`config.mk`:
```
export PLATFORM = asap7
export DESIGN_NAME = sync_parallel_counter
export DESIGN_NICKNAME = d
export VERILOG_FILES = /design/src/rtl/sync_parallel_counter.sv
export SDC_FILE = /design/constraint.sdc
export NUM_CORES = 1
export LEC_CHECK = 0
export ABC_AREA = 0
export BUFFER_PORTS_ARGS = -buffer_cell BUFx3_ASAP7_75t_R
export CORE_AREA = 0.8 0.8 5.6 5.8
export CORNER = BC
export DETAILED_ROUTE_END_ITERATION = 10
export DIE_AREA = 0 0 6.4 6.6
export PLACE_DENSITY_LB_ADDON = 0.05
export SYNTH_ARGS = -nofsm -noshare
export SYNTH_HDL_FRONTEND = slang
export SYNTH_SLANG_ARGS = --single-unit
export TNS_END_PERCENT = 30
```
`constraint.sdc`:
```
# times in ps, capacitances in fF
create_clock -name clock -period 298 [get_ports clock]
set_input_delay 59.6 -clock clock [delete_from_list [all_inputs] [get_ports clock]]
set_output_delay 59.6 -clock clock [all_outputs]
set_load 10 [all_outputs]
```
`src/rtl/sync_parallel_counter.sv`:
```
// sync_parallel_counter: generic up/down counter with parallel load and a
// synchronous reset to a parameterised initial value.
// Latency: one cycle; a request sampled at a rising edge is visible on value
// right after that edge. There is no handshake; every edge applies the request.
//
// Parameters:
//   size        counter width in bits (>= 1)
//   init_value  value forced by reset; truncated to size bits
//
// Ports:
//   clock       system clock, all updates on the rising edge
//   reset       synchronous, active-high; forces value to init_value
//   load        parallel load strobe (beats inc/dec)
//   load_value  value written when load=1
//   inc_enable  increment request
//   dec_enable  decrement request
//   value       current count, straight from the state register
//
// Optional build macro SYNC_PARALLEL_COUNTER_SATURATE_EN: when defined, the
// count clamps at 2^size-1 on increment and at 0 on decrement instead of
// wrapping. Load and reset are unaffected.

module sync_parallel_counter #(
  parameter int size       = 8,
  parameter int init_value = 0
) (
  input  logic            clock,
  input  logic            reset,
  input  logic            load,
  input  logic [size-1:0] load_value,
  input  logic            inc_enable,
  input  logic            dec_enable,
  output logic [size-1:0] value
);

  // Oversized init values are cut down to the counter width.
  localparam logic [size-1:0] init_trunc = size'(init_value);
  localparam logic [size-1:0] one        = size'(1);
  localparam logic [size-1:0] max_count  = '1;

  logic [size-1:0] count_q;
  logic [size-1:0] count_d;
  logic            do_inc;
  logic            do_dec;

  // Simultaneous inc and dec cancel out, so only one-sided requests count.
  assign do_inc = inc_enable & ~dec_enable;
  assign do_dec = dec_enable & ~inc_enable;

  always_comb begin
    count_d = count_q;
    if (load) begin
      count_d = load_value;
    end else if (do_inc) begin
`ifdef SYNC_PARALLEL_COUNTER_SATURATE_EN
      if (count_q != max_count) begin
        count_d = count_q + one;
      end
`else
      count_d = count_q + one;
`endif
    end else if (do_dec) begin
`ifdef SYNC_PARALLEL_COUNTER_SATURATE_EN
      if (count_q != '0) begin
        count_d = count_q - one;
      end
`else
      count_d = count_q - one;
`endif
    end
  end

  // Reset sits in the clocked block so it outranks load/inc/dec at the edge.
  always_ff @(posedge clock) begin
    if (reset) begin
      count_q <= init_trunc;
    end else begin
      count_q <= count_d;
    end
  end

  assign value = count_q;

`ifndef SYNC_PARALLEL_COUNTER_SATURATE_EN
  // In the wrapping build max_count is only a named bound, not used in logic.
  logic unused_max;
  assign unused_max = &max_count;
`endif

endmodule

```
# Word level (Yosys, flattened, before mapping)
# Cells that the tools add are included.
# classes
addsub	2
muxes	3
bitwise	4
reduce_logical	1
# ops
operator	n
2-to-1 mux 8 bit	3
adder 8 x 1 -> 8 bit (second input constant)	1
subtractor 8 x 1 -> 8 bit (second input constant)	1
nonzero test 3 bit	1
AND 1 bit	2
NOT 1 bit	2
# totals
register_bits	8
input_bits	13
out_inout_bits	8
wordCells	11

# Logic depth before layout (Yosys ltp)
# Gate-level depths: netlist of the first run.
# depth
word_depth	5
ltp_mapped	9

# Worst setup path after synthesis of the first run
# Ideal clock, no wire load.
# synth_timing
kind	register to register
from	register count_q[1], in the netlist value[1]
to	register count_q[6], in the netlist value[6]
arrival_time_ps	235.1
required_time_ps	283.1
slack_ps	48.0
stages_incl_launch_ff	8
period_less_slack_ps	250.0
cell_sequence	DFFHQNx1 -> INVx1 -> FAx1 -> NOR2x1 -> AND5x1 -> AO21x1 -> AND5x1 -> OR3x2
# synth_via
elab_chain_cells	4
# synth_lines
item	line_no	source
start: declaration	41	logic [size-1:0] count_q;
start signal: assignment	76	count_q <= init_trunc;
start signal: assignment	78	count_q <= count_d;
subtractor 8 x 1 -> 8 bit	68	count_d = count_q - one;
2-to-1 mux 8 bit	62	end else if (do_dec) begin
2-to-1 mux 8 bit *	54	end else if (do_inc) begin
2-to-1 mux 8 bit *	52	if (load) begin
# Mark *: on every way between the ends. The rest lies on a longest branch, timed or not. The select of a mux whose other input is x is not followed.
# A chain may end at the register's enable or synchronous reset.

# Worst setup path after layout of the first run
# layout_timing
from	input port dec_enable
to	register count_q[6], in the netlist value[6]
# layout_via
elab_chain_cells	4
# layout_lines
item	line_no	source
start: declaration	32	input logic dec_enable,
NOT 1 bit	47	assign do_inc = inc_enable & ~dec_enable;
AND 1 bit	47	
2-to-1 mux 8 bit	54	
2-to-1 mux 8 bit	52	
# Several ways; a longest one is shown, not always the timed one.

==> results of run 1 <==
[how the worst max path moves through the flow]
stage,to,depth (start not counted),slack (ps),startpoint
final,value[6],10,69,dec_enable
after global routing,value[6],10,65,dec_enable
after CTS,value[6],10,71,dec_enable
after detailed placement,value[6],10,35,dec_enable
after global placement,value[6],10,37,dec_enable
after floorplan,value[6],7,48,value[1]
[logic make-up after synthesis]
logic type                 after synthesis  share of synthesized area (%)
buffers and inverters                   21                          11.50
xor gates and xnor gates                 3                          4.125
DFF                                      8                          20.00
AOI/OAI and AO/OA                       26                          27.00
and+or+nand+nor                         41                          35.62
adders and majority gates                1                          1.750
[critical path: cells and delay by family]
| kind | cells | cell delay (ps) |
|---|---|---|
| AO/OA/AOI/OAI | 1 | 16 |
| adder cells (fa/ha/maj) | 1 | 29 |
| buffers and inverters | 3 | 34 |
| AND/OR/NAND/NOR | 5 | 108 |
[cell type report]
type / count / area (µm²) / area share, %
clock buffers: 3 / 0.2187 / 1.554
inverters: 15 / 0.7290 / 5.181
multi-input cells: 71 / 7.990 / 56.79
flip-flops and latches: 8 / 2.333 / 16.58
well taps: 36 / 1.050 / 7.461
repair buffers: 20 / 1.750 / 12.44
[cell usage in the layout (no fill, tap or decap), drive strengths merged, types with 3 or more instances in the layout]
cell / netlist / layout
AND3: 6 / 6
DFFHQN: 8 / 8
OA211: 5 / 5
OR2: 4 / 4
INV: 15 / 15
NOR2: 7 / 7
AND5: 3 / 3
NOR3: 4 / 4
OA21: 5 / 5
OR3: 7 / 7
AO21: 6 / 6
BUF: 6 / 23
AND4: 5 / 5
[routing by layer]
layer	vias up	part of all wire, %	global-route usage (%)
M1	393	-	-
M2	509	40	14.36
M3	37	50	14.50
M4	12	7.0	3.854
M5	0	2.2	1.693
M6	0	0	0
M7	-	0	0
[power by group through the flow]
stage / combinational, mW / sequential (mW) / clock, mW
finish: 0.0855 / 0.0559 / 0.0280
CTS: 0.0856 / 0.0558 / 0.0288
global placement: 0.0854 / 0.0570 / 0
detailed placement: 0.0855 / 0.0568 / 0
global route: 0.0887 / 0.0563 / 0.0306
floorplan: 0.0760 / 0.0527 / 0
[per-stage QoR]
stage	worst slack [ps]	util, %	cells	hold WS, ps
finish	69.43	60.92	153	42.81
global route	64.77	60.92	153	41.25
CTS	70.78	60.92	153	41.59
detailed placement	34.72	59.97	150	48.42
global placement	37.47	59.97	150	47.58
floorplan	48.01	-	100	45.15
==> metrics, run 1 <==
num ports 21; Seq/Total Area, Yosys 20.00%; Hold Buf Count CTS 0; n_diodes 0; Crit path top cell by count AND5x1; Design Area, Final 14.07 µm²; R2R cell count 7; clk slew on worst S/H paths 12 ps; synth-to-layout area growth 20.63%; maximum clock frequency 4375 MHz; Period Utilization, post-route 76.70%; max FFs per register 8; Routed WL 228 µm; Final GP Congestion 0.4904; vias in the first global route 917; clock share of power 16.6%; Slew HR 78.67%; Crit Reg-Reg Endpoint value[6]; Antenna Nets Post-Route 0; sw frac 41.57%; Root Driver BUFx2; Pre-antenna DRT Iters 3; Fill cells 137; Int Power 98.98 µW; post-DP HPWL 175.7 µm; Synth area leaders DFFHQNx1, NOR3x1, OA211x2; CTS Buf Count 3; Hold Startpoint reset; final net count 133; Die Span X 6.400 µm; Main synth FF type DFFHQNx1; Worst VDD drop 3.432 mV; die area 42.24 µm²; Worst Hold End value[1]; hold crit path type in -> reg; YS warnings 1; fraction of layout cells with a size suffix above 1 42.74%; Leakage Power 8.265 nW; Flop pwr share 33.0%; Initial Utilization 50.50%; DRC errors left 0; routed wl M4 16 µm; Crit Path Class in -> reg; Avg Cell Area, Syn 0.1166 µm²; mapped cell area 11.66 µm²; crit start category input pin; worst slew pin tran 68.25 ps; Syn Inst Count 100; #FFs+latches synth 8; Final Skew 1.313 ps; hold path depth 2; Setup-failing EPs final 0; Final Total Pwr 169.4 µW; commonest cells in the netlist INVx1, DFFHQNx1, AO21x1, NOR2x1, OR3x1; Clock Latency Late Sink 28 ps; Syn Nets 114; Setup TNS 0 ps; DRT iter0 DRCs 1; Max Slew Vio Count 0; PortBufs 20; largest area contributor in the netlist DFFHQNx1; Final Hold Fails 0; CTS tree done; CP max-delay cell AND5x1; Async SR Flop Fraction 0%; Placed Area 13.85 µm²; WP data required 319 ps; Die Ht 6.600 µm; worst path cell trace BUFx3, INVx4, AND2x2, INVx1, FAx1, NOR2x1, AND5x1, AO21x1, AND5x1, OR3x2; global-route wire length before repair 379 µm; Combinational Power Share 50.5%; GR Overflow Total 0; sw power 70.42 µW; H-tree Lvls 1; area of the core 23.09 µm²; most frequent cell after synthesis INVx1; Worst EP arrival 249 ps; Row Count 18; via/cell ratio 6.216; Max Cap Violations 0; Cell Pwr Density 12040 nW/µm²; status finished, final reports clean; Post-CTS Setup Inserts 0; slowest stage delay, CP 31 ps; crit path max fanout 7; clk buf depth 2; wire length on M2 91 µm; pin count of the biggest net entering global routing 16; Synth top area share 20.00%; flop-to-flop setup slack 83 ps; post-cts gate resize count 0; Tmin final 228.6 ps; Worst Setup End Kind flip-flop; clock sinks 8; reg-to-reg startpoint value[1]; Global Route Usage Sum 7.089%; Vias 951; M3 wire length 114 µm; RSZ-0062 raised after global routing no; WL/cell 1.490 µm; Synth cell types 34
No activity file was read; power rests on OpenSTA's default activity.
==> run 2: changes to the inputs <==
==> constraint.sdc (replaced) <==
# times in ps, capacitances in fF
create_clock -name clock -period 235 [get_ports clock]
set_input_delay 47 -clock clock [delete_from_list [all_inputs] [get_ports clock]]
set_output_delay 47 -clock clock [all_outputs]
set_load 10 [all_outputs]
==> run 2 against run 1 <==
Routed wire length grew 9.2%. Final area grew 3.3%. First-iteration DRC count grew to 31 times the previous value. Largest power group unchanged. Sequential share of layout area shrank 0.53 points. Die area is the same. Critical path depth shrank 3. Register-to-register slack lost 53 ps. Worst hold slack lost 14 ps. Final cell count grew 3.3%. Via count grew 4.3%. Global-route usage grew 0.93 points. Clock skew grew 0.61 ps.
==> metrics, run 2 (synthesis gave the netlist of run 1 again) <==
status finished, final reports clean (unchanged); hold crit path type in -> reg (unchanged); worst hold slack 29.02 ps (was 42.81 ps); Worst Setup End Kind flip-flop (unchanged); num ports 21 (unchanged); Final Skew 1.922 ps (was 1.313 ps); Setup-failing EPs final 0 (unchanged); Max Slew Vio Count 0 (unchanged); Int Power 128.5 µW (was 98.98 µW); RSZ-0062 raised after global routing no (unchanged); reg-to-reg startpoint value[1] (unchanged); Flop pwr share 32.3% (was 33.0%); clock sinks 8 (unchanged); maximum clock frequency 4894 MHz; flop-to-flop setup slack 31 ps (was 83 ps); crit start category flip-flop (was input pin); hold path depth 2 (unchanged); Max Cap Violations 0 (unchanged); area of the core 23.09 µm² (unchanged); wire length on M2 90 µm (was 91 µm); DRT iter0 DRCs 31 (was 1); Slew HR 82.57% (was 78.67%); post-DP HPWL 198.1 µm (was 175.7 µm); M3 wire length 133 µm (was 114 µm); WP data required 258 ps (was 319 ps); DRC errors left 0 (unchanged); synth-to-layout area growth 24.63% (was 20.63%); R2R cell count 7 (unchanged); Setup TNS 0 ps (unchanged); multi-input logic area 7.990 µm² (unchanged); sw power 91.76 µW (was 70.42 µW); CTS tree done (unchanged); Post-CTS Setup Inserts 0 (unchanged); H-tree Lvls 1 (unchanged); GR Overflow Total 0 (unchanged); clk slew on worst S/H paths 13 ps (was 12 ps); routed wl M4 21 µm (was 16 µm); Tmin final 204.3 ps; leading cell type in the layout, fill and taps excluded BUFx3 (unchanged); Period Utilization, post-route 86.95%; Hold Buf Count CTS 0 (unchanged); Leakage Power 8.634 nW (was 8.265 nW); Crit Reg-Reg Endpoint value[6] (unchanged); clock share of power 16.3% (was 16.6%); Worst Hold End value[1] (unchanged); n_diodes 0 (unchanged); Hold Startpoint reset (unchanged); CTS Buf Count 3 (unchanged); fraction of layout cells with a size suffix above 1 46.72% (was 42.74%); worst slew pin tran 55.78 ps (was 68.25 ps); Clock Latency Late Sink 28 ps (about the same); PortBufs 20 (unchanged); post-cts gate resize count 0 (unchanged); commonest cells after routing, fill and taps aside BUFx3, INVx1, DFFHQNx1 (unchanged); Worst EP arrival 227 ps (was 249 ps); clk buf depth 2 (unchanged); Vias 992 (was 951); Die Ht 6.600 µm (unchanged); WL/cell 1.576 µm (was 1.490 µm); global-route wire length before repair 429 µm (was 379 µm); Global Route Usage Sum 8.020% (was 7.089%); Root Driver BUFx2 (unchanged); max FFs per register 8 (unchanged); crit path max fanout 5 (was 7); Final GP Congestion 0.4971 (was 0.4904); Combinational Power Share 51.3% (was 50.5%); Fill cells 137 (unchanged); Row Count 18 (unchanged); vias in the first global route 987 (was 917); Reg area 2.333 µm² (unchanged); via/cell ratio 6.278 (was 6.216); final net count 138 (was 133); Initial Utilization 50.50% (unchanged); pin count of the biggest net entering global routing 16 (unchanged); Cell Pwr Density 15150 nW/µm² (was 12040 nW/µm²); Final Hold Fails 0 (unchanged); die area 42.24 µm² (unchanged); Routed WL 249 µm (was 228 µm); Crit Path Class reg -> reg (was in -> reg); sw frac 41.65% (was 41.57%); Antenna Nets Post-Route 0 (unchanged); Worst VDD drop 4.985 mV (was 3.432 mV); Pre-antenna DRT Iters 4 (was 3); Die Span X 6.400 µm (unchanged)
==> run 2: changes by cell type in the layout (fill, tap and decap cells not counted) <==
cell	delta
INVx2	+2
BUFx3	+5
INVx1	-2
==> run 2: worst max path at each step <==
stage                           from  slack (ps)  cells past startpoint       end
after floorplan           inc_enable           2                      9  value[6]
after global placement    dec_enable           6                     10  value[6]
after detailed placement  dec_enable           3                     10  value[6]
after CTS                   value[1]          31                      7  value[6]
after global routing        value[1]          24                      7  value[6]
final                       value[1]          31                      7  value[6]
==> run 2: through the flow <==
stage / area (µm²) / util (%) / power [mW] / cells / worst slack (ps)
6_report: 14.54 / 62.94 / 0.2203 / 158 / 30.66
5_1_grt: 14.54 / 62.94 / 0.2277 / 158 / 23.68
4_1_cts: 14.54 / 62.94 / 0.2207 / 158 / 30.99
3_5_place_dp: 14.32 / 61.99 / 0.1854 / 155 / 3.210
3_3_place_gp: 14.32 / 61.99 / 0.1846 / 155 / 6.498
2_1_floorplan: 11.69 / - / 0.1635 / 100 / 2.018
==> run 2: power by group through the flow <==
| stage | Clock [mW] | Sequential (mW) | Combinational (mW) |
|---|---|---|---|
| 3_5_place_dp | 0 | 0.0724 | 0.113 |
| 2_1_floorplan | 0 | 0.0671 | 0.0964 |
| 3_3_place_gp | 0 | 0.0725 | 0.112 |
| 5_1_grt | 0.0380 | 0.0719 | 0.118 |
| 6_report | 0.0360 | 0.0712 | 0.113 |
| 4_1_cts | 0.0364 | 0.0711 | 0.113 |
==> run 2: cell type report <==
type	count	area share (%)
tap	36	7.222
multi-input combinational	71	54.96
sequential	8	16.05
timing repair buffer	25	15.05
inverter	15	5.216
clock buffer	3	1.505
==> run 2: layer usage <==
metal  part of all wire [%]  global-route usage (%)  vias to the layer above
M4                      8.4                   3.360                       12
M2                       36                   16.13                      518
M3                       53                   17.87                       59
M1                        -                       -                      403
M6                        0                       0                        0
M7                        0                       0                        -
M5                      2.0                   1.164                        0
==> run 2: critical path: stages (launching register included) <==
cell	delay (ps)
DFFHQNx1	49
INVx2	16
FAx1	29
NOR2x1	15
AND5x1	31
AO21x1	15
AND5x1	30
OR3x2	13
==> run 3: changes to the inputs <==
--- a/config.mk
+++ b/config.mk
@@ -7,10 +7,11 @@
 export LEC_CHECK = 0
 export ABC_AREA = 0
 export BUFFER_PORTS_ARGS = -buffer_cell BUFx3_ASAP7_75t_R
-export CORE_AREA = 0.8 0.8 5.6 5.8
+export CORE_AREA = 0.8 0.8 5.5 5.7
 export CORNER = BC
+export CTS_BUF_LIST = BUFx8_ASAP7_75t_R
 export DETAILED_ROUTE_END_ITERATION = 10
-export DIE_AREA = 0 0 6.4 6.6
+export DIE_AREA = 0 0 6.3 6.5
 export PLACE_DENSITY_LB_ADDON = 0.05
 export SYNTH_ARGS = -nofsm -noshare
 export SYNTH_HDL_FRONTEND = slang
==> run 3 against run 2 <==
Combinational power about the same. Die area down 3.1%. Core utilization grew 2.8 points. Setup slack lost 4.9 ps. Via count increased by 0.40%. Global-route usage fell by 0.46 points. Flip-flop and latch count unchanged. Sequential power barely moved. First-iteration DRC count down 19%. Register-to-register slack got worse by 5 ps. Fmax shrank 2.4%.
==> metrics, run 3 (synthesis gave the netlist of run 1 again) <==
Routed WL 238 µm (was 249 µm); CTS tree done (unchanged); clk slew on worst S/H paths 8 ps (was 13 ps); Post-CTS Setup Inserts 0 (unchanged); Cell Pwr Density 17640 nW/µm² (was 15150 nW/µm²); worst slew pin tran 66.94 ps (was 55.78 ps); Root Driver BUFx8 (was BUFx2); placed insts 155 (unchanged); Final Total Pwr 261.9 µW (was 220.3 µW); num ports 21 (unchanged); Setup TNS 0 ps (unchanged); synth-to-layout area growth 27.25% (was 24.63%); n_diodes 0 (unchanged); vias in the first global route 958 (was 987); Final Hold Fails 0 (unchanged); Max Slew Vio Count 0 (unchanged); Max Cap Violations 0 (unchanged); Worst VDD drop 7.585 mV (was 4.985 mV); non-filler cells, final 158 (unchanged); global-route wire length before repair 391 µm (was 429 µm); R2R cell count 7 (unchanged); CP bufs+invs 1 (unchanged); status finished, final reports clean (unchanged); CP max-delay cell DFFHQNx1 (unchanged); Tmin final 209.3 ps (was 204.3 ps); die area 40.95 µm² (was 42.24 µm²); DRC errors left 0 (unchanged); Worst EP arrival 232 ps (was 227 ps); pin count of the biggest net entering global routing 16 (unchanged); fraction of layout cells with a size suffix above 1 46.72% (unchanged); Leakage Power 8.959 nW (was 8.634 nW); WP data required 258 ps (about the same); M3 Usage GRT 16.80% (was 17.87%); Setup-failing EPs final 0 (unchanged); Die Span X 6.300 µm (was 6.400 µm); Crit path top cell by count AND5x1 (unchanged); Final GP Congestion 0.4936 (was 0.4971); hold path depth 2 (unchanged); Initial Utilization 51.68% (was 50.50%); multi-input logic area 7.990 µm² (unchanged); Worst Setup End Kind flip-flop (unchanged); H-tree Lvls 1 (unchanged); DP Worst Slack -1.464 ps (was 3.210 ps); clock sinks 8 (unchanged); M2 Track Usage GR 14.44% (was 16.13%); M4 Usage GRT 3.629% (was 3.360%); PortBufs 20 (unchanged); stages on the worst setup path 7 (unchanged); slowest stage delay, CP 47 ps (was 49 ps); post-DP HPWL 186.4 µm (was 198.1 µm); Row Count 18 (unchanged); Slew HR 79.08% (was 82.57%); leading cell type in the layout, fill and taps excluded BUFx3 (unchanged); WL/cell 1.506 µm (was 1.576 µm); Fill cells 128 (was 137); DRT iter0 DRCs 25 (was 31); crit start category flip-flop (unchanged); Clock Latency Late Sink 31 ps (was 28 ps); crit path max fanout 5 (unchanged); commonest cells after routing, fill and taps aside BUFx3, INVx1, DFFHQNx1 (unchanged); CTS Buf Count 3 (unchanged); hold crit path type in -> reg (unchanged); Antenna Nets Post-Route 0 (unchanged); GR Overflow Total 0 (unchanged); Global Route Usage Sum 7.556% (was 8.020%); max FFs per register 8 (unchanged); Final Skew 0.5147 ps (was 1.922 ps); RSZ-0062 raised after global routing no (unchanged); clk buf depth 2 (unchanged); Period Utilization, post-route 89.05% (was 86.95%); final net count 138 (unchanged); Die Ht 6.500 µm (was 6.600 µm); Crit Path Class reg -> reg (unchanged); Pre-antenna DRT Iters 2 (was 4); post-cts gate resize count 0 (unchanged); worst path cell trace INVx2, FAx1, NOR2x1, AND5x1, AO21x1, AND5x1, OR3x2 (unchanged); via/cell ratio 6.304 (was 6.278); Reg area 2.333 µm² (unchanged); final worst slack 25.73 ps (was 30.66 ps); crit-path leading delay family simple AND/OR/NAND/NOR gates (unchanged); maximum clock frequency 4779 MHz (was 4894 MHz); area of the core 22.57 µm² (was 23.09 µm²); GRT busiest layer M3 (unchanged); Hold Buf Count CTS 0 (unchanged); Vias 996 (was 992)
-- run 3: worst reg2reg max path, stage by stage (launching register included) --
cell and delay [ps]:
DFFHQNx1 47, INVx2 16, FAx1 32, NOR2x1 17, AND5x1 31, AO21x1 15
AND5x1 30, OR3x2 13
-- run 3: report_power, final --
group	internal, mW	total (mW)	switching [mW]
clock	0.0575	0.0779	0.0204
sequential	0.0602	0.0714	0.0112
combinational	0.0515	0.112	0.0610
-- run 3: per-layer routing --
layer	share of wire, %	vias up	wire, µm
M2	35	509	83
M6	0	0	0
M5	2.9	0	7
M3	50	70	120
M4	11	14	27
M7	0	-	0
M1	-	403	-
-- run 3: area by class of cell --
type                    count  area share (%)
clock buffers               3           3.536
flip-flops and latches      8           15.72
multi-input cells          71           53.83
inverters                  15           5.108
repair buffers             25           14.73
well taps                  36           7.073
-- run 3: final timing paths --
kind / startpoint / end / slack, ps
min: reset / value[1] / 27
max: value[1] / value[6] / 26
min reg2reg: value[1] / value[1] / 50
max reg2reg: value[1] / value[6] / 26
-- run 3: per-stage QoR --
| step | hold WS (ps) | cell area (µm²) | utilization (%) |
|---|---|---|---|
| final | 26.77 | 14.84 | 65.76 |
| after global routing | 28.45 | 14.84 | 65.76 |
| after CTS | 26.67 | 14.84 | 65.76 |
| after detailed placement | 49.07 | 14.32 | 63.44 |
| after global placement | 48.94 | 14.32 | 63.44 |
| after floorplan | 47.20 | 11.69 | - |
